File: config.mk
export PLATFORM = asap7
export DESIGN_NAME = l2_port_arbiter_flat
export DESIGN_NICKNAME = d
export VERILOG_FILES = /design/src/rtl/l2_port_arbiter_pkg.sv /design/src/rtl/l2_port_arbiter_if.sv /design/src/rtl/l2_port_arbiter_sat_counter.sv /design/src/rtl/l2_port_arbiter.sv /design/src/flat_wrapper.sv
export SDC_FILE = /design/constraint.sdc
export NUM_CORES = 1
export LEC_CHECK = 0
export ABC_CLOCK_PERIOD_IN_PS = 370
export BUFFER_PORTS_ARGS = -buffer_cell BUFx2_ASAP7_75t_R
export CAP_MARGIN = 20
export CORE_AREA = 1 1 50 50.2
export CORNER = BC
export DETAILED_ROUTE_END_ITERATION = 16
export DIE_AREA = 0 0 51 51.2
export MAX_ROUTING_LAYER = M5
export PLACE_DENSITY = 0.3
export SLEW_MARGIN = 0
export SYNTH_ARGS = -nofsm -noshare
export SYNTH_HDL_FRONTEND = slang
export SYNTH_SLANG_ARGS = --single-unit
File: constraint.sdc
# times in ps, capacitances in fF
create_clock -name clk -period 370 [get_ports clk]
set_clock_uncertainty 15 [all_clocks]
set_input_delay 18.5 -clock clk [delete_from_list [all_inputs] [get_ports clk]]
set_output_delay 18.5 -clock clk [all_outputs]
set_load 2 [all_outputs]
File: src/rtl/l2_port_arbiter_pkg.sv
// Shared types for the L2 port arbiter: arbitration states and the default
// width of the performance counters.
package rv32i_types;

  localparam int perf_counter_width = 32;

  typedef enum logic [1:0] {
    IDLE    = 2'd0,
    SERVE_I = 2'd1,
    SERVE_D = 2'd2
  } arb_state_t;

endpackage

File: src/rtl/l2_port_arbiter_if.sv
// Bundles the I-cache, D-cache and L2 memory-port signals around the arbiter.
// The slave modport is the arbiter's view; master is the surrounding caches and L2.
interface l2_port_arbiter_if;

  logic         i_pmem_read;
  logic [31:0]  i_pmem_address;
  logic [255:0] i_pmem_rdata;
  logic         i_pmem_resp;

  logic         d_pmem_read;
  logic         d_pmem_write;
  logic [31:0]  d_pmem_address;
  logic [255:0] d_pmem_wdata;
  logic [255:0] d_pmem_rdata;
  logic         d_pmem_resp;

  logic         a_pmem_read;
  logic         a_pmem_write;
  logic [31:0]  a_pmem_address;
  logic [255:0] a_pmem_wdata;
  logic [255:0] a_pmem_rdata;
  logic         a_pmem_resp;

  modport slave (
    input  i_pmem_read, i_pmem_address,
    output i_pmem_rdata, i_pmem_resp,
    input  d_pmem_read, d_pmem_write, d_pmem_address, d_pmem_wdata,
    output d_pmem_rdata, d_pmem_resp,
    output a_pmem_read, a_pmem_write, a_pmem_address, a_pmem_wdata,
    input  a_pmem_rdata, a_pmem_resp
  );

  modport master (
    output i_pmem_read, i_pmem_address,
    input  i_pmem_rdata, i_pmem_resp,
    output d_pmem_read, d_pmem_write, d_pmem_address, d_pmem_wdata,
    input  d_pmem_rdata, d_pmem_resp,
    input  a_pmem_read, a_pmem_write, a_pmem_address, a_pmem_wdata,
    output a_pmem_rdata, a_pmem_resp
  );

endinterface

File: src/rtl/l2_port_arbiter_sat_counter.sv
// Saturating up-counter with synchronous clear and count enable; sticks at all-ones.
module sat_counter #(
  parameter int W = 32
) (
  input  logic         clk,
  input  logic         clr,
  input  logic         en,
  output logic [W-1:0] count
);

  always_ff @(posedge clk) begin
    if (clr)
      count <= '0;
    else if (en && (count != {W{1'b1}}))
      count <= count + 1'b1;
  end

endmodule

File: src/rtl/l2_port_arbiter.sv
// Round-robin arbiter sharing the single L2 port between I-cache and D-cache,
// holding each grant until the L2 responds, with per-requester wait counters.
//
// state   | meaning
// IDLE    | no grant held; arbitrates pending requests
// SERVE_I | L2 port owned by the I-cache until resp or request drop
// SERVE_D | L2 port owned by the D-cache until resp or request drop
module l2_port_arbiter
  import rv32i_types::*;
#(
  parameter int PERF_W = perf_counter_width
) (
  input  logic              clk,
  input  logic              rst,
  l2_port_arbiter_if.slave  bus,
  output logic [PERF_W-1:0] i_wait_cycles,
  output logic [PERF_W-1:0] d_wait_cycles,
  output logic [PERF_W-1:0] grant_count
);

  arb_state_t state;
  logic       last_d;
  logic       i_req;
  logic       d_req;
  logic       serve_i;
  logic       serve_d;
  logic       grant;

  assign i_req   = bus.i_pmem_read;
  assign d_req   = bus.d_pmem_read | bus.d_pmem_write;
  assign serve_i = (state == SERVE_I);
  assign serve_d = (state == SERVE_D);
  assign grant   = (state == IDLE) & (i_req | d_req);

  always_ff @(posedge clk) begin
    if (rst) begin
      state  <= IDLE;
      last_d <= 1'b0;
    end else begin
      case (state)
        IDLE: begin
          // On a tie the D-cache wins unless it was the last one served.
          if (d_req && (!i_req || !last_d)) begin
            state  <= SERVE_D;
            last_d <= 1'b1;
          end else if (i_req) begin
            state  <= SERVE_I;
            last_d <= 1'b0;
          end
        end
        SERVE_I: if (bus.a_pmem_resp || !i_req) state <= IDLE;
        SERVE_D: if (bus.a_pmem_resp || !d_req) state <= IDLE;
        default: state <= IDLE;
      endcase
    end
  end

  // Write-back takes precedence when the D-cache raises read and write together.
  assign bus.a_pmem_read    = (serve_i & bus.i_pmem_read)
                            | (serve_d & bus.d_pmem_read & ~bus.d_pmem_write);
  assign bus.a_pmem_write   = serve_d & bus.d_pmem_write;
  assign bus.a_pmem_address = serve_i ? bus.i_pmem_address : bus.d_pmem_address;
  assign bus.a_pmem_wdata   = bus.d_pmem_wdata;

  assign bus.i_pmem_rdata = bus.a_pmem_rdata;
  assign bus.d_pmem_rdata = bus.a_pmem_rdata;
  assign bus.i_pmem_resp  = serve_i & i_req & bus.a_pmem_resp;
  assign bus.d_pmem_resp  = serve_d & d_req & bus.a_pmem_resp;

  sat_counter #(.W(PERF_W)) u_i_wait (
    .clk   (clk),
    .clr   (rst),
    .en    (i_req & ~serve_i),
    .count (i_wait_cycles)
  );

  sat_counter #(.W(PERF_W)) u_d_wait (
    .clk   (clk),
    .clr   (rst),
    .en    (d_req & ~serve_d),
    .count (d_wait_cycles)
  );

  sat_counter #(.W(PERF_W)) u_grants (
    .clk   (clk),
    .clr   (rst),
    .en    (grant),
    .count (grant_count)
  );

endmodule

File: src/flat_wrapper.sv
// flat-port wrapper written by rule: the top's interface ports become plain ports
module l2_port_arbiter_flat import rv32i_types::*;
#(
  parameter int PERF_W = perf_counter_width
)
  (clk, rst, i_wait_cycles, d_wait_cycles, grant_count, bus_i_pmem_read, bus_i_pmem_address, bus_i_pmem_rdata, bus_i_pmem_resp, bus_d_pmem_read, bus_d_pmem_write, bus_d_pmem_address, bus_d_pmem_wdata, bus_d_pmem_rdata, bus_d_pmem_resp, bus_a_pmem_read, bus_a_pmem_write, bus_a_pmem_address, bus_a_pmem_wdata, bus_a_pmem_rdata, bus_a_pmem_resp);
  l2_port_arbiter_if bus_i ();
  input  logic clk;
  input  logic rst;
  output logic [PERF_W-1:0] i_wait_cycles;
  output logic [PERF_W-1:0] d_wait_cycles;
  output logic [PERF_W-1:0] grant_count;
  input wire logic [$bits(bus_i.i_pmem_read)-1:0] bus_i_pmem_read;
  input wire logic [$bits(bus_i.i_pmem_address)-1:0] bus_i_pmem_address;
  output wire logic [$bits(bus_i.i_pmem_rdata)-1:0] bus_i_pmem_rdata;
  output wire logic [$bits(bus_i.i_pmem_resp)-1:0] bus_i_pmem_resp;
  input wire logic [$bits(bus_i.d_pmem_read)-1:0] bus_d_pmem_read;
  input wire logic [$bits(bus_i.d_pmem_write)-1:0] bus_d_pmem_write;
  input wire logic [$bits(bus_i.d_pmem_address)-1:0] bus_d_pmem_address;
  input wire logic [$bits(bus_i.d_pmem_wdata)-1:0] bus_d_pmem_wdata;
  output wire logic [$bits(bus_i.d_pmem_rdata)-1:0] bus_d_pmem_rdata;
  output wire logic [$bits(bus_i.d_pmem_resp)-1:0] bus_d_pmem_resp;
  output wire logic [$bits(bus_i.a_pmem_read)-1:0] bus_a_pmem_read;
  output wire logic [$bits(bus_i.a_pmem_write)-1:0] bus_a_pmem_write;
  output wire logic [$bits(bus_i.a_pmem_address)-1:0] bus_a_pmem_address;
  output wire logic [$bits(bus_i.a_pmem_wdata)-1:0] bus_a_pmem_wdata;
  input wire logic [$bits(bus_i.a_pmem_rdata)-1:0] bus_a_pmem_rdata;
  input wire logic [$bits(bus_i.a_pmem_resp)-1:0] bus_a_pmem_resp;
  assign bus_i.i_pmem_read = bus_i_pmem_read;
  assign bus_i.i_pmem_address = bus_i_pmem_address;
  assign bus_i_pmem_rdata = bus_i.i_pmem_rdata;
  assign bus_i_pmem_resp = bus_i.i_pmem_resp;
  assign bus_i.d_pmem_read = bus_d_pmem_read;
  assign bus_i.d_pmem_write = bus_d_pmem_write;
  assign bus_i.d_pmem_address = bus_d_pmem_address;
  assign bus_i.d_pmem_wdata = bus_d_pmem_wdata;
  assign bus_d_pmem_rdata = bus_i.d_pmem_rdata;
  assign bus_d_pmem_resp = bus_i.d_pmem_resp;
  assign bus_a_pmem_read = bus_i.a_pmem_read;
  assign bus_a_pmem_write = bus_i.a_pmem_write;
  assign bus_a_pmem_address = bus_i.a_pmem_address;
  assign bus_a_pmem_wdata = bus_i.a_pmem_wdata;
  assign bus_i.a_pmem_rdata = bus_a_pmem_rdata;
  assign bus_i.a_pmem_resp = bus_a_pmem_resp;
  l2_port_arbiter #(.PERF_W(PERF_W)) u_core (.clk(clk), .rst(rst), .bus(bus_i), .i_wait_cycles(i_wait_cycles), .d_wait_cycles(d_wait_cycles), .grant_count(grant_count));
endmodule
==> out/results.tsv, run 1 <==
stage	metric	value	unit
yosys	Mean Syn Cell Area	0.09610	µm²
cells_and_area	Final Util	4.979	%
yosys	Yosys reg bits	99	
clocking	Max clock buf depth	2	
floorplanning	Initial Utilization	6.065	%
timing	final setup fails	0	
detailed_routing	via count	10310	
placement	RePlAce Congestion	0.6739	
cells_and_area	Layout Cells excl Fill	1380	
global_route	pin count of the biggest net entering global routing	39	
clocking	Post-CTS Resized	0	
yosys	Cell Area, Synth	145.0	µm²
timing	Max Clock Freq	3255	MHz
cells_and_area	Register Area	28.87	µm²
cells_and_area	FILL cells	8323	
worst_setup_path	critical path class	flop to output port	
clocking	CTS tree	built	
worst_setup_path	CP max stage cell	DFFHQNx1	
worst_setup_path	Arr. time, crit path	274	ps
clocking	clock-pin slew on the worst setup and hold paths	16	ps
global_route	first-pass GRT wire length	13780	µm
cells_and_area	most frequent cells in the layout	BUFx2 (210), INVx1 (112), DFFHQNx1 (99)	
timing	minimum clock period	307.2	ps
yosys	sequential element share of the synthesized area	19.91	%
worst_setup_path	Cell Chain, Critical Path	INVx1, BUFx3, NAND2x1, BUFx3, AO21x1, BUFx2	
floorplanning	Die Span X	51	µm
worst_setup_path	CP endpoint kind	output port	
detailed_routing	drt wl/cell	8.789	µm
timing	Fin Setup TNS	0	ps
detailed_routing	DR iter-0 viols	179	
clocking	TritonCTS Buffers	9	
clocking	htree depth	3	
cells_and_area	commonest non-fill, non-tap cell in the layout	BUFx2	
timing	Final Hold Vio Count	0	
worst_setup_path	WP buf/inv	4	
worst_setup_path	Critical Path RT	337	ps
power	leakage power	65.69	nW
clocking	Sink Count	99	
worst_hold_path	hold crit path type	primary input to flop	
detailed_routing	Via density	7.469	
run	Max Cap Viol	0	
floorplanning	CORE AREA	2391	µm²
detailed_routing	WL M2	2341	µm
detailed_routing	M4 wire len	4185	µm
detailed_routing	antenna viol nets, final	0	
yosys	Syn Inst Count	1509	
yosys	Ys Warns	1	
worst_setup_path	largest fanout on the critical path	36	
timing	worst slew pin tran	123.7	ps
status	status	completed	
floorplanning	site row count	181	
power	VDD IR max	5.252	mV
clocking	Root Driver	BUFx16f	
global_route	GR Overflow Total	0	
clocking	latest clock arrival within the worst-skew pair	51	ps
global_route	number of global-route vias before repair	9021	
floorplanning	I/O pins	1482	
cells_and_area	proportion of layout cells with a drive suffix above 1	34.74	%
detailed_routing	DRT Pass-1 Iters	4	
power	total power	1.109	mW
timing	RSZ-0062 raised after global routing	no	
placement	Port Buf Inserts	201	
detailed_routing	remaining routing DRC violations	0	
placement	Post-DP HPWL	10730	µm
worst_setup_path	Worst path max stage delay	49	ps
worst_setup_path	most frequent CP cell	BUFx3	
cells_and_area	multi-input logic area	51.07	µm²
timing	Final Max Slew Viols	0	
cells_and_area	Final nets	1504	
worst_setup_path	Setup crit start kind	flop	
placement	Cells after DPL	1355	
worst_setup_path	Crit path max-delay family	buffers and inverters	
timing	Worst Hold Slack	16.72	ps
cells_and_area	diodes inserted	0	
timing	fin crit share	83.04	%
detailed_routing	M3 wire len	2243	µm
yosys	Post-Syn Nets	2091	
yosys	Synth cell types	33	
floorplanning	die area	2611	µm²
timing	slew margin rel.	61.33	%
cells_and_area	synth-to-layout area growth	-17.91	%
detailed_routing	aggregate routed wire length	12130	µm
power	Pwr per Cell Area	9314	nW/µm²
floorplanning	Die Y	51.20	µm
global_route	GRT Resource Usage Total	6.878	%
## per-layer routing
| layer | vias to the layer above | global-route usage [%] | part of all wire, % |
|---|---|---|---|
| M7 | - | - | 0 |
| M6 | 0 | - | 0 |
| M5 | 0 | 8.553 | 28 |
| M4 | 1595 | 10.43 | 35 |
| M3 | 984 | 4.075 | 18 |
| M2 | 4692 | 5.477 | 19 |
| M1 | 3036 | - | - |
## layout make-up
type	instances	share of cell area, %
Multi-Input combinational cell	481	42.90
Tap cell	453	11.10
Timing Repair Buffer	218	13.55
Sequential cell	99	24.25
Inverter	113	4.164
Clock buffer	11	3.160
Clock inverter	5	0.8818
## per-stage QoR
step	cell area, µm²	worst slack [ps]
floorplan	145.0	131.3
global placement	113.6	87.08
detailed placement	113.6	84.54
CTS	119.0	42.85
global route	119.0	45.41
finish	119.0	62.76
## state kept, by name, indices dropped and copies added, names as in the netlist
signal	flops
u_core.u_i_wait.count	32
u_core.u_d_wait.count	32
u_core.last_d	1
u_core.state	2
u_core.u_grants.count	32
## where the power goes
| part | internal [mW] | switching (mW) | total (mW) | leakage (nW) |
|---|---|---|---|---|
| Sequential | 0.410 | 0.00782 | 0.418 | 16.3 |
| Clock | 0.309 | 0.236 | 0.545 | 4.43 |
| Combinational | 0.0603 | 0.0856 | 0.146 | 45.0 |
| Total | 0.779 | 0.329 | 1.11 | 65.7 |
## cells in the mapped netlist
cell type | instances | area share [%]
AO211x2 | 1 | 0.16
OR4x2 | 2 | 0.16
AOI211x1 | 14 | 1.7
AOI22x1 | 1 | 0.10
AOI221x1 | 9 | 1.3
AND3x1 | 76 | 4.6
INVx1 | 113 | 3.4
OA21x2 | 17 | 1.2
NAND2x1 | 12 | 0.72
OR3x1 | 56 | 3.4
AND2x2 | 11 | 0.66
AO31x2 | 5 | 0.80
NOR3x1 | 13 | 1.4
BUFx4f | 3 | 0.24
NAND3x2 | 1 | 0.20
AO21x1 | 62 | 3.7
OA211x2 | 22 | 1.8
OR5x1 | 28 | 2.3
BUFx3 | 10 | 0.60
AND4x1 | 10 | 0.70
NAND3x1 | 1 | 0.11
XNOR2x2 | 2 | 0.22
AO32x1 | 2 | 0.16
NOR2x1 | 31 | 1.9
DFFHQNx1 | 99 | 20
OA31x2 | 6 | 0.90
AND5x1 | 11 | 0.88
OR2x2 | 20 | 1.2
AOI21x1 | 10 | 0.80
OAI21x1 | 14 | 1.1
OR4x1 | 44 | 3.1
BUFx2 | 798 | 40
BUFx6f | 5 | 0.50
## kinds of logic after synthesis
family,after synthesis,synth area share (%)
buffers and inverters,929,44.87
XOR/XNOR,2,0.2212
AO/OA/AOI/OAI,163,13.72
AND/OR/NAND/NOR,316,21.27
flip-flops,99,19.91
## worst paths after layout
path / end / cells past startpoint / slack [ps] / startpoint
worst max-delay path: bus_a_pmem_address[12] / 6 / 63 / u_core.state[0]
worst min-delay path: u_core.state[0] / 5 / 17 / bus_i_pmem_read
worst max register to register: u_core.u_d_wait.count[13] / 5 / 90 / u_core.u_d_wait.count[2]
worst min register to register: u_core.u_grants.count[31] / 1 / 24 / u_core.u_grants.count[31]
## tightest hold or removal path, cell delays in order
cell    delay [ps]
BUFx2           11
BUFx2           19
BUFx2           18
AND4x1          11
BUFx2           12
## repair_timing
item	CTS	global route
endpoints found under the hold margin	15	0
hold buffers	9	0
setup buffers	0	0
Note: power is estimated with default switching activity, not from simulation.
==> inputs of run 2 (changes only) <==
ABC_CLOCK_PERIOD_IN_PS = 250   (was 370)
CORE_AREA = 1 1 49.9 50.1   (was 1 1 50 50.2)
DIE_AREA = 0 0 50.9 51.1   (was 0 0 51 51.2)
PLACE_DENSITY = 0.31   (was 0.3)
clock period = 250 ps   (was 370 ps; I/O delays follow)
==> out/results.tsv, run 2 (synthesis gave the netlist of run 1 again) <==
stage	metric	value	unit
status	status	completed	
timing	PnR worst setup slack	4.681	ps
floorplanning	Die Span X	50.90	µm
run	Max Cap Viol	0	
power	Pwr per Cell Area	12280	nW/µm²
worst_setup_path	critical path class	flop to flop	
worst_setup_path	Critical Path RT	272	ps
cells_and_area	diodes inserted	0	
cells_and_area	Final nets	1630	
floorplanning	Die Y	51.10	µm
worst_setup_path	CP endpoint kind	flop	
timing	Final Max Slew Viols	0	
timing	slew margin rel.	75.34	%
worst_hold_path	HP Start	bus_d_pmem_wdata[39]	
worst_hold_path	worst hold path cell count	0	
clocking	CTS tree	built	
cells_and_area	synth-to-layout area growth	-9.220	%
floorplanning	CORE AREA	2388	µm²
power	total power	1.616	mW
global_route	GR Overflow Total	0	
clocking	Sink Count	99	
timing	Final Hold Vio Count	0	
detailed_routing	aggregate routed wire length	12860	µm
placement	RePlAce Congestion	0.6593	
floorplanning	Initial Utilization	6.072	%
cells_and_area	Final Util	5.512	%
global_route	number of global-route vias before repair	9555	
detailed_routing	drt wl/cell	8.542	µm
timing	RSZ-0062 raised after global routing	yes	
worst_setup_path	RR Endpoint	u_core.u_grants.count[9]	
cells_and_area	commonest non-fill, non-tap cell in the layout	BUFx2	
detailed_routing	via count	10910	
power	leakage power	83.84	nW
timing	Fin Setup TNS	0	ps
clocking	Max clock buf depth	2	
global_route	first-pass GRT wire length	14630	µm
worst_setup_path	reg2reg setup slack	5	ps
floorplanning	site row count	181	
global_route	pin count of the biggest net entering global routing	34	
detailed_routing	antenna viol nets, final	0	
clocking	clock-pin slew on the worst setup and hold paths	16	ps
worst_setup_path	Setup crit start kind	flop	
timing	Max Clock Freq	4076	MHz
clocking	latest clock arrival within the worst-skew pair	57	ps
timing	fin crit share	98.13	%
cells_and_area	FILL cells	8501	
clocking	TritonCTS Buffers	9	
worst_hold_path	WHS Endpoint	bus_a_pmem_wdata[39]	
cells_and_area	Register Area	28.88	µm²
cells_and_area	Regs by FF count	u_core.u_d_wait.count x32, u_core.u_grants.count x32, u_core.u_i_wait.count x32	
timing	minimum clock period	245.3	ps
worst_setup_path	largest fanout on the critical path	7	
floorplanning	I/O pins	1482	
worst_setup_path	Reg2Reg Depth	7	
detailed_routing	remaining routing DRC violations	0	
power	VDD IR max	5.573	mV
global_route	GRT Resource Usage Total	7.317	%
worst_setup_path	worst r2r src	u_core.state[1]	
clocking	Root Driver	BUFx16f	
timing	final setup fails	0	
cells_and_area	multi-input logic area	51.70	µm²
placement	Port Buf Inserts	201	
placement	Post-DP HPWL	11490	µm
worst_setup_path	Arr. time, crit path	268	ps
detailed_routing	DRT Pass-1 Iters	4	
detailed_routing	DR iter-0 viols	190	
clocking	htree depth	3	
cells_and_area	most frequent cells in the layout	BUFx2 (199), BUFx3 (120), INVx1 (111)	
detailed_routing	Via density	7.244	
cells_and_area	proportion of layout cells with a drive suffix above 1	44.06	%
timing	worst slew pin tran	78.91	ps
floorplanning	die area	2601	µm²
worst_hold_path	hold crit path type	primary input to output port	
placement	Post-Place Setup Slack	12.43	ps
run 2: how the worst max path moves through the flow:
stage / startpoint / to / cells after the start
3_5_place_dp: u_core.u_d_wait.count[11] / u_core.u_d_wait.count[3] / 6
2_1_floorplan: u_core.u_grants.count[17] / u_core.u_grants.count[29] / 6
3_3_place_gp: u_core.u_d_wait.count[11] / u_core.u_d_wait.count[3] / 6
5_1_grt: u_core.state[1] / u_core.u_grants.count[26] / 8
6_report: u_core.state[1] / u_core.u_grants.count[9] / 7
4_1_cts: u_core.state[0] / bus_a_pmem_address[14] / 6
run 2: worst max-delay path, stage by stage, from the launching register on:
cell	delay, ps
DFFHQNx2	49
BUFx3	20
AND2x2	20
OA21x2	24
OA31x2	35
BUFx3	18
AND3x1	22
OA21x2	18
run 2: area by class of cell:
class                           instances  share of cell area (%)
Clock buffer                            9                   2.193
Clock inverter                          7                  0.9303
Inverter                              113                   3.777
Multi-Input combinational cell        482                   39.27
Sequential cell                        99                   21.94
Tap cell                              453                   10.03
Timing Repair Buffer                  343                   21.85
run 2: timing repair:
item,4_1_cts,5_1_grt
gates resized for setup,51,7
gates cloned,3,3
hold endpoints to repair,43,0
pin swaps,19,6
setup buffers,7,11
hold buffers,14,0
setup endpoints to repair,40,49
run 2: report_power, final:
part	switching, mW	internal [mW]	total [mW]
clock	0.345	0.358	0.703
sequential	0.00647	0.607	0.613
combinational	0.154	0.146	0.300
run 2: routing by layer:
layer,wire [µm],global-route usage [%],part of all wire (%)
M6,0,-,0
M5,3570,9.142,28
M7,0,-,0
M2,2493,5.795,19
M3,2538,4.667,20
M4,4261,10.66,33
run 2: through the flow:
step | std cells | instance area [µm²] | hold slack (ps)
2_1_floorplan | 1509 | 145.0 | -2.371
3_3_place_gp | 1452 | 122.5 | 10.05
3_5_place_dp | 1452 | 122.5 | 10.05
4_1_cts | 1492 | 129.7 | 0.2696
5_1_grt | 1506 | 131.6 | 10.02
6_report | 1506 | 131.6 | 10.04
==> inputs of run 3 (changes only) <==
ABC_AREA = 1   (was unset)
CORE_AREA = 1 1 49.8 50   (was 1 1 49.9 50.1)
DIE_AREA = 0 0 50.8 51   (was 0 0 50.9 51.1)
PLACE_DENSITY = 0.32   (was 0.31)
==> out/results.tsv, run 3 <==
stage	metric	value	unit
worst_setup_path	Setup crit start kind	flop	
yosys	Yosys reg bits	99	
cells_and_area	diodes inserted	0	
worst_setup_path	critical path class	flop to flop	
yosys	Yosys top cell area share	33.20	%
detailed_routing	remaining routing DRC violations	0	
floorplanning	die area	2591	µm²
detailed_routing	M4 wire len	3020	µm
yosys	synth top area cells	BUFx2 (33%), DFFHQNx1 (17%), NOR2x1 (12%), NAND2x1 (8.8%), AOI21x1 (5.3%)	
worst_hold_path	hold crit path type	primary input to flop	
yosys	Synth Flop Type	DFFHQNx1	
cells_and_area	most frequent cells in the layout	NOR2x1 (231), BUFx2 (208), NAND2x1 (173)	
power	Pwr per Cell Area	11430	nW/µm²
cells_and_area	synth-to-layout area growth	-10.02	%
worst_setup_path	Arr. time, crit path	269	ps
yosys	area leader, netlist	BUFx2	
worst_setup_path	Crit path max-delay family	simple AND/OR/NAND/NOR gates	
yosys	Post-Syn Nets	2426	
detailed_routing	M3 wire len	2948	µm
global_route	M4 Use GR	7.581	%
yosys	top post-synthesis cells by count	BUFx2 (787), NOR2x1 (231), NAND2x1 (173)	
global_route	GRT Resource Usage Total	6.583	%
clocking	Max clock buf depth	2	
cells_and_area	proportion of layout cells with a drive suffix above 1	31.00	%
floorplanning	Initial Utilization	7.252	%
floorplanning	site row count	181	
clocking	latest clock arrival within the worst-skew pair	51	ps
timing	RSZ-0062 raised after global routing	yes	
yosys	Mean Syn Cell Area	0.09372	µm²
global_route	number of global-route vias before repair	10870	
timing	Final Max Slew Viols	0	
cells_and_area	Regs by FF count	u_core.u_d_wait.count x32, u_core.u_grants.count x32, u_core.u_i_wait.count x32	
yosys	Synth cell types	28	
global_route	GR Overflow Total	0	
worst_setup_path	WP buf/inv	1	
timing	slew margin rel.	57.26	%
power	VDD IR max	5.119	mV
power	leakage power	92.12	nW
detailed_routing	aggregate routed wire length	11410	µm
timing	minimum clock period	240.0	ps
detailed_routing	via count	11870	
cells_and_area	Final Util	6.525	%
detailed_routing	antenna viol nets, final	0	
placement	RePlAce Congestion	0.6166	
timing	final setup fails	0	
worst_setup_path	largest fanout on the critical path	12	
detailed_routing	DR iter-0 viols	147	
placement	Post-DP HPWL	10180	µm
yosys	Syn Inst Count	1844	
worst_setup_path	Reg2Reg Depth	9	
worst_setup_path	Worst path max stage delay	48	ps
global_route	GR Util M3	5.640	%
run	Max Cap Viol	0	
worst_hold_path	HP Start	rst	
yosys	sequential element share of the synthesized area	16.70	%
worst_hold_path	WHS Endpoint	u_core.u_grants.count[30]	
clocking	CTS tree	built	
floorplanning	Die Y	51	µm
detailed_routing	WL M2	3239	µm
global_route	first-pass GRT wire length	13480	µm
clocking	Root Driver	BUFx16f	
detailed_routing	Via density	6.564	
placement	Area after DPL	148.8	µm²
clocking	htree depth	3	
global_route	M2 usage	7.656	%
worst_setup_path	Cell Chain, Critical Path	NOR2x2, NAND2x2, NOR2x1, AND2x2, NAND2x2, BUFx6f, NAND2x1, NAND2x1, NOR2x1	
worst_setup_path	Critical Path RT	279	ps
yosys	most common cell in the synthesized netlist	BUFx2	
cells_and_area	fin area	155.5	µm²
cells_and_area	commonest non-fill, non-tap cell in the layout	NOR2x1	
global_route	pin count of the biggest net entering global routing	34	
clocking	Sink Count	99	
floorplanning	Die Span X	50.80	µm
worst_setup_path	worst r2r src	u_core.u_grants.count[1]	
clocking	clock-pin slew on the worst setup and hold paths	16	ps
status	status	completed	
clocking	TritonCTS Buffers	9	
cells_and_area	Final nets	1932	
worst_setup_path	CP endpoint kind	flop	
floorplanning	I/O pins	1482	
floorplanning	CORE AREA	2383	µm²
timing	worst slew pin tran	136.8	ps
detailed_routing	DRT Pass-1 Iters	4	
timing	Max Clock Freq	4167	MHz
worst_hold_path	worst hold path cell count	5	
placement	Port Buf Inserts	201	
global_route	grt peak-use layer	M2	
timing	fin crit share	96.00	%
detailed_routing	drt wl/cell	6.313	µm
worst_setup_path	RR Endpoint	u_core.u_grants.count[28]	
worst_setup_path	reg2reg setup slack	10	ps
worst_setup_path	CP max stage cell	DFFHQNx1	
yosys	Cell Area, Synth	172.8	µm²
yosys	Post-synth ARST share	0	%
timing	Final Hold Vio Count	0	
cells_and_area	FILL cells	8739	
yosys	Ys Warns	1	
## run 3: worst register-to-register path, stage by stage, from the launching register on
cell	delay [ps]
DFFHQNx1	48
NOR2x2	19
NAND2x2	18
NOR2x1	24
AND2x2	31
NAND2x2	23
BUFx6f	22
NAND2x1	15
NAND2x1	10
NOR2x1	8
## run 3: how the worst max path moves through the flow
stage	from	to	depth (start not counted)
2_1_floorplan	u_core.u_d_wait.count[0]	u_core.u_d_wait.count[17]	8
3_3_place_gp	u_core.u_grants.count[1]	u_core.u_grants.count[16]	8
3_5_place_dp	u_core.state[0]	u_core.u_i_wait.count[22]	9
4_1_cts	u_core.state[0]	bus_a_pmem_read	6
5_1_grt	u_core.state[1]	bus_a_pmem_address[4]	4
6_report	u_core.u_grants.count[1]	u_core.u_grants.count[28]	9
## run 3: metrics by stage
step / power [mW] / hold WS (ps) / TNS, ps / setup slack (ps) / std cells
6_report: 1.777 / 4.091 / 0 / 9.993 / 1808
5_1_grt: 1.848 / 3.244 / -5.420 / -2.577 / 1808
4_1_cts: 1.805 / 1.260 / 0 / 2.247 / 1798
3_5_place_dp: 0.9943 / 10.05 / 0 / 7.171 / 1772
3_3_place_gp: 0.9955 / 10.05 / 0 / 9.701 / 1772
2_1_floorplan: 1.245 / 8.629 / 0 / 13.74 / 1844
## run 3: timing repair
action,4_1_cts,5_1_grt
setup endpoints to repair,34,32
gates cloned,0,0
resized for setup,7,4
hold buffers,7,0
endpoints found under the hold margin,21,0
setup buffers,3,10
pin swaps,0,2
## run 3: kinds of logic (layout without fill, tap and decap cells)
kind of cell / Yosys count / after routing / synth area share [%]
buffers and inverters: 953 / 464 / 38.07
AND/OR/NAND/NOR: 567 / 567 / 31.19
AO/OA/AOI/OAI: 223 / 223 / 13.84
flip-flops: 99 / 99 / 16.70
XOR/XNOR: 2 / 2 / 0.1856
## run 3: area by class of cell
class / instances / area [µm²] / share of cell area [%]
clock buffer: 11 / 3.762 / 2.419
clock inverter: 5 / 1.050 / 0.6751
inverter: 149 / 6.692 / 4.304
multi-input combinational: 792 / 78.16 / 50.27
sequential: 99 / 28.88 / 18.57
tap: 453 / 13.21 / 8.495
timing repair buffer: 299 / 23.74 / 15.26
## run 3: routing by layer
metal  up-vias  share of wire [%]
M7           -                  0
M1        3919                  -
M4        1513                 26
M2        5617                 28
M3         818                 26
M5           0                 19
M6           0                  0
## run 3: power breakdown
| group | internal, mW | switching (mW) |
|---|---|---|
| registers | 0.611 | 0.0116 |
| clock network | 0.457 | 0.332 |
| logic | 0.150 | 0.215 |
| total | 1.22 | 0.558 |
